<file path="src/rtl/usb_uart_pkg.sv">
// Shared types and constants for the USB-side UART receiver.
// Holds the receiver state encoding, divisor helpers and 8N1 frame constants.
package usb_uart_pkg;

  typedef enum logic [2:0] {
    IDLE  = 3'd0,
    START = 3'd1,
    DATA  = 3'd2,
    STOP  = 3'd3,
    BREAK = 3'd4
  } rx_state_e;

  localparam int unsigned DATA_BITS  = 8;
  localparam logic        STOP_LEVEL = 1'b1;

  // Clock cycles per serial bit
  function automatic int unsigned calc_div(input int unsigned clk_freq,
                                           input int unsigned baud);
    return clk_freq / baud;
  endfunction

  // Width of the bit-period down-counter
  function automatic int unsigned calc_div_w(input int unsigned clk_freq,
                                             input int unsigned baud);
    return $clog2(calc_div(clk_freq, baud));
  endfunction

endpackage

</file>
<file path="src/rtl/usb_uart_rx_fifo.sv">
// First-word-fall-through byte FIFO with occupancy count.
// A push into a full FIFO is dropped and flagged unless a pop frees the slot in the same cycle.
module usb_uart_rx_fifo #(
  parameter int unsigned DEPTH = 16
) (
  input  logic                     clk_i,
  input  logic                     rst_i,
  input  logic                     push_i,
  input  logic [7:0]               push_data_i,
  input  logic                     pop_i,
  output logic [7:0]               data_o,
  output logic                     valid_o,
  output logic [$clog2(DEPTH):0]   level_o,
  output logic                     overflow_o
);

  localparam int unsigned AW = $clog2(DEPTH);
  localparam int unsigned PW = AW + 1;

  logic [PW-1:0] r_wr_ptr;
  logic [PW-1:0] r_rd_ptr;
  logic [PW-1:0] r_level;
  logic [7:0]    r_mem [DEPTH];
  logic          r_valid;
  logic          r_overflow;

  logic          w_full;
  logic          w_empty;
  logic          w_pop;
  logic          w_wr;
  logic          w_ovf;
  logic [PW-1:0] w_level_nxt;

  assign w_full      = (r_wr_ptr[AW] != r_rd_ptr[AW]) &&
                       (r_wr_ptr[AW-1:0] == r_rd_ptr[AW-1:0]);
  assign w_empty     = (r_wr_ptr == r_rd_ptr);
  assign w_pop       = pop_i & ~w_empty;
  assign w_wr        = push_i & (~w_full | w_pop);
  assign w_ovf       = push_i & w_full & ~w_pop;
  assign w_level_nxt = r_level + PW'(w_wr) - PW'(w_pop);

  always_ff @(posedge clk_i or negedge rst_i) begin
    if (!rst_i) begin
      r_wr_ptr   <= '0;
      r_rd_ptr   <= '0;
      r_level    <= '0;
      r_valid    <= 1'b0;
      r_overflow <= 1'b0;
      for (int unsigned i = 0; i < DEPTH; i++) r_mem[i] <= '0;
    end else begin
      if (w_wr) begin
        r_mem[r_wr_ptr[AW-1:0]] <= push_data_i;
        r_wr_ptr                <= r_wr_ptr + PW'(1);
      end
      if (w_pop) r_rd_ptr <= r_rd_ptr + PW'(1);
      r_level    <= w_level_nxt;
      r_valid    <= (w_level_nxt != '0);
      r_overflow <= w_ovf;
    end
  end

  assign data_o     = r_mem[r_rd_ptr[AW-1:0]];
  assign valid_o    = r_valid;
  assign level_o    = r_level;
  assign overflow_o = r_overflow;

endmodule

</file>
<file path="src/rtl/usb_uart_rx.sv">
// 8N1 serial receiver feeding a FWFT byte FIFO with a valid/accept pop port.
// Frames are sampled mid-bit from a two-flop synchronised copy of the line.
module usb_uart_rx
  import usb_uart_pkg::*;
#(
  parameter int unsigned CLK_FREQ   = 60000000,
  parameter int unsigned BAUDRATE   = 1000000,
  parameter int unsigned FIFO_DEPTH = 16
) (
  input  logic                          clk_i,
  input  logic                          rst_i,
  input  logic                          rx_i,
  output logic [7:0]                    data_o,
  output logic                          valid_o,
  input  logic                          accept_i,
  output logic [$clog2(FIFO_DEPTH):0]   level_o,
  output logic                          framing_err_o,
  output logic                          overflow_o
);

  localparam int unsigned DIV = calc_div(CLK_FREQ, BAUDRATE);
  localparam int unsigned DW  = calc_div_w(CLK_FREQ, BAUDRATE);
  localparam logic [DW-1:0] CNT_HALF = DW'(DIV / 2 - 1);
  localparam logic [DW-1:0] CNT_FULL = DW'(DIV - 1);

  rx_state_e     r_state;
  rx_state_e     w_state_nxt;
  logic          r_sync1;
  logic          r_rx_s;
  logic [1:0]    r_settle;
  logic [DW-1:0] r_div_cnt;
  logic [3:0]    r_bit_cnt;
  logic [7:0]    r_shift;
  logic          r_armed;
  logic          r_push;
  logic          r_ferr;

  logic          w_tick;
  logic          w_cnt_load;
  logic [DW-1:0] w_cnt_val;
  logic          w_bit_clr;
  logic          w_shift_en;
  logic          w_push;
  logic          w_ferr;
  logic          w_arm_set;
  logic          w_arm_clr;

  assign w_tick = (r_div_cnt == '0);

  // Synchroniser resets high so an idle line is not seen as a start bit
  always_ff @(posedge clk_i or negedge rst_i) begin
    if (!rst_i) begin
      r_sync1 <= 1'b1;
      r_rx_s  <= 1'b1;
    end else begin
      r_sync1 <= rx_i;
      r_rx_s  <= r_sync1;
    end
  end

  always_ff @(posedge clk_i or negedge rst_i) begin
    if (!rst_i) r_state <= IDLE;
    else        r_state <= w_state_nxt;
  end

  always_comb begin
    w_state_nxt = r_state;
    case (r_state)
      IDLE:  if (r_armed && !r_rx_s) w_state_nxt = START;
      START: if (w_tick) w_state_nxt = r_rx_s ? IDLE : DATA;
      DATA:  if (w_tick && (r_bit_cnt == 4'(DATA_BITS - 1))) w_state_nxt = STOP;
      STOP:  if (w_tick) w_state_nxt = (r_rx_s == STOP_LEVEL) ? IDLE : BREAK;
      BREAK: if (r_rx_s) w_state_nxt = IDLE;
      default: w_state_nxt = IDLE;
    endcase
  end

  always_comb begin
    w_cnt_load = 1'b0;
    w_cnt_val  = CNT_FULL;
    w_bit_clr  = 1'b0;
    w_shift_en = 1'b0;
    w_push     = 1'b0;
    w_ferr     = 1'b0;
    w_arm_set  = 1'b0;
    w_arm_clr  = 1'b0;
    case (r_state)
      IDLE: begin
        // Arm only once the synchroniser holds real line samples
        if (!r_armed && r_rx_s && (r_settle == 2'd2)) w_arm_set = 1'b1;
        if (r_armed && !r_rx_s) begin
          w_cnt_load = 1'b1;
          w_cnt_val  = CNT_HALF;
        end
      end
      START: if (w_tick && !r_rx_s) begin
        w_cnt_load = 1'b1;
        w_bit_clr  = 1'b1;
      end
      DATA: if (w_tick) begin
        w_shift_en = 1'b1;
        w_cnt_load = 1'b1;
      end
      STOP: if (w_tick) begin
        if (r_rx_s == STOP_LEVEL) begin
          w_push = 1'b1;
        end else begin
          w_ferr    = 1'b1;
          w_arm_clr = 1'b1;
        end
      end
      BREAK: if (r_rx_s) w_arm_set = 1'b1;
      default: ;
    endcase
  end

  always_ff @(posedge clk_i or negedge rst_i) begin
    if (!rst_i) begin
      r_settle      <= '0;
      r_div_cnt     <= '0;
      r_bit_cnt     <= '0;
      r_shift       <= '0;
      r_armed       <= 1'b0;
      r_push        <= 1'b0;
      r_ferr        <= 1'b0;
      framing_err_o <= 1'b0;
    end else begin
      if (r_settle != 2'd2) r_settle <= r_settle + 2'd1;
      if (w_cnt_load)          r_div_cnt <= w_cnt_val;
      else if (!w_tick)        r_div_cnt <= r_div_cnt - DW'(1);
      if (w_bit_clr)           r_bit_cnt <= '0;
      else if (w_shift_en)     r_bit_cnt <= r_bit_cnt + 4'd1;
      if (w_shift_en)          r_shift   <= {r_rx_s, r_shift[7:1]};
      if (w_arm_set)           r_armed   <= 1'b1;
      else if (w_arm_clr)      r_armed   <= 1'b0;
      r_push        <= w_push;
      r_ferr        <= w_ferr;
      framing_err_o <= r_ferr;
    end
  end

  usb_uart_rx_fifo #(
    .DEPTH (FIFO_DEPTH)
  ) u_fifo (
    .clk_i       (clk_i),
    .rst_i       (rst_i),
    .push_i      (r_push),
    .push_data_i (r_shift),
    .pop_i       (accept_i),
    .data_o      (data_o),
    .valid_o     (valid_o),
    .level_o     (level_o),
    .overflow_o  (overflow_o)
  );

endmodule

</file>
<file path="config.mk">
export PLATFORM = ihp-sg13g2
export DESIGN_NAME = usb_uart_rx
export DESIGN_NICKNAME = d
export VERILOG_FILES = /design/src/rtl/usb_uart_pkg.sv /design/src/rtl/usb_uart_rx_fifo.sv /design/src/rtl/usb_uart_rx.sv
export SDC_FILE = /design/constraint.sdc
export NUM_CORES = 1
export LEC_CHECK = 0
export ABC_AREA = 1
export BUFFER_PORTS_ARGS = -buffer_cell sg13g2_buf_2
export CAP_MARGIN = 25
export CORE_UTILIZATION = 45
export CTS_CLUSTER_DIAMETER = 150
export DETAILED_ROUTE_END_ITERATION = 10
export GPL_TIMING_DRIVEN = 0
export HOLD_SLACK_MARGIN = 0.1
export PLACE_DENSITY = 0.65
export SLEW_MARGIN = 20
export SYNTH_ARGS = -nofsm -noshare
export SYNTH_HDL_FRONTEND = slang
export SYNTH_SLANG_ARGS = --single-unit
</file>
<file path="constraint.sdc">
create_clock -name clk_i -period 1.9 [get_ports clk_i]
set_input_delay 0.095 -clock clk_i [delete_from_list [all_inputs] [get_ports clk_i]]
set_output_delay 0.095 -clock clk_i [all_outputs]
set_load 0.02 [all_outputs]
</file>
==> results of run 1 <==
[per-layer routing]
layer | global-route usage | part of all wire | routed length (um) | vias up
Metal1 | - | - | - | 3377
Metal2 | 0.2424 | 0.51 | 16780 | 3284
Metal3 | 0.1511 | 0.44 | 14610 | 213
Metal4 | 0.002089 | 0.047 | 1558 | 9
Metal5 | 0 | 0.0031 | 104 | -
[flip-flops by register name, indices dropped and copies added (netlist names)]
name,cells
u_fifo.r_mem,128
r_shift,8
r_div_cnt,6
u_fifo.level_o,5
u_fifo.r_rd_ptr,5
u_fifo.r_wr_ptr,5
r_bit_cnt,4
r_state,3
r_settle,2
framing_err_o,1
r_armed,1
r_ferr,1
r_push,1
r_rx_s,1
r_sync1,1
u_fifo.overflow_o,1
u_fifo.valid_o,1
[how the worst min path moves through the flow]
| stage | slack (ps) | start | to | cells after the start |
|---|---|---|---|---|
| 2_1_floorplan | 150 | rx_i | r_sync1 | 1 |
| 3_5_place_dp | 190 | r_ferr | framing_err_o | 0 |
| 3_3_place_gp | 180 | r_sync1 | r_rx_s | 0 |
| 5_1_grt | 170 | rx_i | r_sync1 | 3 |
| 6_report | 190 | r_ferr | framing_err_o | 0 |
| 4_1_cts | 180 | rx_i | r_sync1 | 3 |
[placed cells by master (no fill, tap or decap), drive strengths merged, types with 5 or more instances in the layout]
cell type,count
a221oi,18
a21oi,23
a22oi,5
xor2,5
nor2,40
o21ai,184
nand2b,33
nor2b,5
nand2,198
dfrbpq,174
nor3,15
inv,62
xnor2,14
nand3,47
buf,201
[cells by family (layout without fill, tap and decap cells)]
group	after synthesis	in the layout	synth area share
simple gates	343	343	0.1922
compound gates	230	230	0.1497
flops	174	174	0.5804
buf+inv	102	265	0.05881
xor+xnor	19	19	0.01878
[stage by stage]
stage / total power [mW] / hold slack (ps) / TNS (ps) / util / instance area [um^2]
global route: 12.43 / 170.7 / -5.701 / 0.5387 / 17230
floorplan: 7.004 / 145.8 / 0 / - / 14690
CTS: 11.86 / 175.3 / 0 / 0.5345 / 17090
finish: 12.01 / 192.4 / 0 / 0.5387 / 17230
global placement: 7.902 / 185.0 / -94080 / 0.4646 / 14860
detailed placement: 8.072 / 186.2 / 0 / 0.4821 / 15420
[power groups by stage]
stage	clock network, mW	registers [mW]	logic, mW
final	3.73	5.46	2.82
after global placement	0	5.51	2.39
after CTS	3.74	5.45	2.67
after floorplan	0	5.50	1.51
after global routing	3.90	5.48	3.04
after detailed placement	0	5.49	2.58
[what timing repair did]
item,4_1_cts,5_1_grt
endpoints found under the hold margin,10,0
hold buffers,2,0
gates resized for setup,21,20
setup endpoints to repair,8,8
setup buffers,0,2
pin swaps,3,10
[cell type report]
| cell class | instances | area, um^2 |
|---|---|---|
| plain buffers | 54 | 631.4 |
| clock buffers | 49 | 1504 |
| clock inverters | 14 | 76.20 |
| fillers | 1745 | 14750 |
| inverters | 48 | 284.9 |
| multi-input cells | 592 | 5313 |
| flip-flops and latches | 174 | 8526 |
| repair buffers | 100 | 892.7 |
[critical path: stages, from the launching register on]
cell and delay [ps]:
dfrbpq_2 220, buf_8 100, buf_8 80, nor2_2 120, buf_1 140, buf_4 150
a22oi_1 100, nand3_1 90, nand3_1 100, nand2_1 90, buf_2 120
==> flow_summary_export.csv, run 1 <==
group,metric,value,unit
status,status,"complete, but fails checks",
synth,synth_top_area_frac,0.5804,
timing,worst_slew_pin_slew,355.5,ps
clock_network,clkSlewWorstSetupHoldPaths,30,ps
floorplan,core-area,31980,um^2
power,p_sw_frac,0.2639,
timing,fin_crit,1811,ps
drt,firstDrtPassIters,4,
drt,drt_wl_total,33050,um
synth,ys_ff_latch,174,
worst_setup_path,cp.required,1800,ps
cells_and_area,drive_above_1_share,0.1503,
floorplan,taps,0,
placement,dp_cells,964,
worst_setup_path,cp-start-kind,"flip-flop",
global_route,grt_max_degree,17,
worst_setup_path,critPathArrivalTime,1720,ps
cells_and_area,area_growth,17.31,%
placement,dp_hpwl,24790,um
drt,routedWlPerCell,32.06,um
global_route,grt_first_pass_wirelength,49650,um
synth,syn_inst,868,
synth,synth_area_leaders,"dfrbpq_1 58%, o21ai_1 11%, nand2_1 9.0%, nand3_1 2.9%, nand2b_1 2.0%",
timing,setup_slack,89.00,ps
worst_setup_path,critical_path_class,"flip-flop to primary output",
clock_network,clock_path_buffers,3,
global_route,antenna_found_initial,0,
floorplan,num_rows,47,
clock_network,cts_made_buffers,49,
floorplan,fp.dieW,215.7,um
clock_network,clock_latency,380,ps
floorplan,ios,20,
cells_and_area,fin_nets,1023,
power,p_int,8.837,mW
clock_network,cts-root-buf,"buf_8",
placement,globalplace.congestion,0.4492,
global_route,grt_pass1_vias,6781,
drt,vias,6883,
power,power.switching,3.169,mW
synth,yosys-top-cells-count,"184 x o21ai_1, 182 x nand2_1, 174 x dfrbpq_1, 47 x nand3_1, 43 x inv_1",
drt,drc,0,
hold_path,min_path_type,"flip-flop to flip-flop",
synth,yosysTopAreaCell,"dfrbpq_1",
placement,post-place-ws,79.36,ps
synth,post-synth-top-count-cell,"o21ai_1",
timing,setup_viol,0,
worst_setup_path,cp-startpoint,"u_fifo.r_rd_ptr[0]",
worst_setup_path,ff2ff_setup_slack,140,ps
timing,relSlewSlack,0.8582,
global_route,grt_usage,0.09657,
timing,drv_fanout,1,
placement,port_buffers,19,
cells_and_area,n_antenna_cell,0,
worst_setup_path,crit_end,"data_o[2]",
job,cap_violations,0,
power,power_frac_comb,0.234,
power,clkPwrFrac,0.311,
worst_setup_path,critPathCaptureType,"primary output",
power,power_leakage,1035,nW
cells_and_area,instances_no_fill,1031,
power,power_density,696.9,nW/um^2
drt,final_antenna_net_count,0,
synth,syn_area,14690,um^2
timing,hold_viol,0,
power,seqPwrFrac,0.455,
floorplan,initial_core_util,0.4592,
synth,postSynthAreaPerCell,16.92,um^2
drt,drt_iter0_markers,516,
synth,seq_area_frac_synth,0.5804,
timing,drv_slew,0,
floorplan,die_h,215.7,um
clock_network,tritoncts,"done",
worst_setup_path,ff2ff_path_depth,12,
timing,period_share,0.9532,
worst_setup_path,r2r-end,"u_fifo.r_mem[94]",
floorplan,die_area,46500,um^2
timing,clock.fmax,552.2,MHz
timing,finalClockSkew,7.923,ps
status,violations,"max-fanout violations",
synth,syn_nets,872,
clock_network,cts_sinks,174,
worst_setup_path,crit_fanout,8,
power,ir_drop,17.31,mV
drt,viasPerCell,6.676,
global_route,gr-total-overflow,0,
synth,ys_warn_count,1,
clock_network,cts_max_level,5,
worst_setup_path,r2r_start,"u_fifo.r_rd_ptr[1]",
synth,yosysUniqueCellTypes,29,
synth,synth_ff_type,"dfrbpq_1",
Note: power is estimated with default switching activity, not from simulation.
==> inputs of run 2 (changes only) <==
Settings changed: CTS_BUF_LIST from default to sg13g2_buf_8 sg13g2_buf_16, GPL_TIMING_DRIVEN 0 to default.
==> run 2 against run 1 <==
  * The flow still finishes with violations (max-fanout violations)
  * Maximum frequency rose by 4.7%
  * Utilization shrank 1.3 points
  * Cell count down 1.2%
  * Clock skew grew 17 ps
  * Clock power barely moved
  * Sequential share of layout area up 1.2 points
  * Critical path depth decreased by 1
  * Die area is the same
  * Non-clock buffer count down 12
  * Largest power group unchanged
==> flow_summary_export.csv, run 2 (synthesis results as in run 1) <==
group,metric,value,unit
status,status,"complete, but fails checks",
status,violations,"max-fanout violations",
floorplan,num_rows,47,
job,cap_violations,0,
cells_and_area,top_register,"u_fifo.r_mem",
placement,postPlaceCellArea,15150,um^2
clock_network,clock_path_buffers,3,
timing,finalClockSkew,24.73,ps
worst_setup_path,crit_fanout,7,
drt,drt_wl_total,27580,um
drt,final_antenna_net_count,0,
power,ir_drop,12.34,mV
cells_and_area,fillerInstances,1779,
timing,drv_slew,0,
power,p_total,11.50,mW
drt,firstDrtPassIters,5,
drt,routedWlPerCell,27.07,um
global_route,gr-total-overflow,0,
floorplan,ios,20,
timing,relSlewSlack,0.8630,
cells_and_area,area_growth,14.52,%
cells_and_area,mostFrequentLayoutCells,"184 x o21ai_1, 182 x nand2_1, 174 x dfrbpq_1",
cells_and_area,top_regs,"u_fifo.r_mem: 128 flops, r_shift: 8 flops, r_div_cnt: 6 flops",
cells_and_area,fin_area,16820,um^2
cells_and_area,fin_nets,1011,
floorplan,fp.dieW,215.7,um
drt,vias,6676,
timing,period_share,0.9108,
floorplan,taps,0,
worst_setup_path,cp-start-kind,"flip-flop",
timing,worst_slew_pin_slew,343.4,ps
cells_and_area,largest_reg_flops,128,
clock_network,cts-root-buf,"buf_8",
floorplan,initial_core_util,0.4592,
placement,dp_hpwl,20180,um
power,power_density,683.6,nW/um^2
clock_network,cts_sinks,174,
global_route,grt_usage,0.08073,
timing,clock.fmax,577.9,MHz
timing,fin_setup_tns,0,ps
global_route,grt_pass1_vias,6661,
power,power_leakage,1046,nW
floorplan,die_h,215.7,um
worst_setup_path,critPathCaptureType,"primary output",
placement,dp_cells,951,
timing,holdWs,191.7,ps
floorplan,die_area,46500,um^2
drt,viasPerCell,6.552,
global_route,antenna_found_initial,0,
cells_and_area,drive_above_1_share,0.1168,
drt,drc,0,
drt,drt_iter0_markers,333,
timing,drv_fanout,1,
hold_path,min_path_type,"flip-flop to flip-flop",
global_route,grt_first_pass_wirelength,43340,um
cells_and_area,mostFrequentLayoutCell,"o21ai_1",
worst_setup_path,critPathArrivalTime,1640,ps
timing,setup_viol,0,
clock_network,clkSlewWorstSetupHoldPaths,30,ps
global_route,grt_max_degree,17,
timing,hold_viol,0,
cells_and_area,n_antenna_cell,0,
worst_setup_path,ff2ff_path_depth,11,
hold_path,whs_path_depth,0,
clock_network,tritoncts,"done",
placement,port_buffers,19,
clock_network,cts_max_level,5,
worst_setup_path,critical_path_class,"flip-flop to primary output",
clock_network,clock_latency,390,ps
worst_setup_path,cp.required,1800,ps
cells_and_area,instances_no_fill,1019,
floorplan,core-area,31980,um^2
placement,globalplace.congestion,0.4415,
timing,fin_crit,1730,ps
clock_network,cts_made_buffers,49,
[run 2: worst max-delay path: stages, from the launching register on]
cell      delay [ps]
dfrbpq_1         270
nand2_1          120
inv_2            100
buf_1            150
buf_1            170
a221oi_1         110
o21ai_1           70
nand3_1          100
nand2_1           60
buf_2            100
[run 2: final timing paths]
kind,startpoint,to,slack [ps]
min in group asynchronous,rst_i,u_fifo.r_mem[66],340
setup reg to reg,u_fifo.r_wr_ptr[2],u_fifo.r_mem[1],300
hold reg to reg,r_ferr,framing_err_o,190
setup / recovery,u_fifo.r_rd_ptr[0],data_o[3],170
max in group asynchronous,rst_i,u_fifo.r_mem[108],930
hold / removal,r_ferr,framing_err_o,190
[run 2: layout make-up]
| class | instances | area [um^2] | share of cell area |
|---|---|---|---|
| flip-flops and latches | 174 | 8524 | 0.5068 |
| repair buffers | 142 | 1132 | 0.06732 |
| inverters | 48 | 279.4 | 0.01661 |
| clock buffers | 49 | 1504 | 0.08944 |
| multi-input cells | 592 | 5302 | 0.3152 |
| clock inverters | 14 | 76.20 | 0.004531 |
[run 2: layer usage]
metal / part of all wire / vias up / GRT usage / wire [um]
Metal1: - / 3345 / - / -
Metal2: 0.50 / 3137 / 0.1913 / 13710
Metal5: 0 / - / 0 / 0
Metal4: 0.041 / 0 / 0.002089 / 1141
Metal3: 0.46 / 194 / 0.1350 / 12730
[run 2: repair_timing]
action | CTS | global route
hold buffers | 3 | 0
gates cloned | 0 | 0
hold endpoints to repair | 15 | 0
pin swaps | 0 | 1
setup buffers | 0 | 2
setup endpoints to repair | 1 | 8
gates resized for setup | 1 | 9
[run 2: metrics by stage]
stage / setup slack (ps) / util
floorplan: 595.5 / -
global placement: 371.0 / 0.4738
detailed placement: 318.2 / 0.4738
CTS: 40.20 / 0.5248
global route: -7.916 / 0.5259
finish: 169.5 / 0.5259
[run 2: power by group]
group	switching, mW	internal (mW)	total (mW)
sequential	0.153	5.32	5.48
clock	1.21	2.52	3.73
combinational	1.52	0.770	2.29
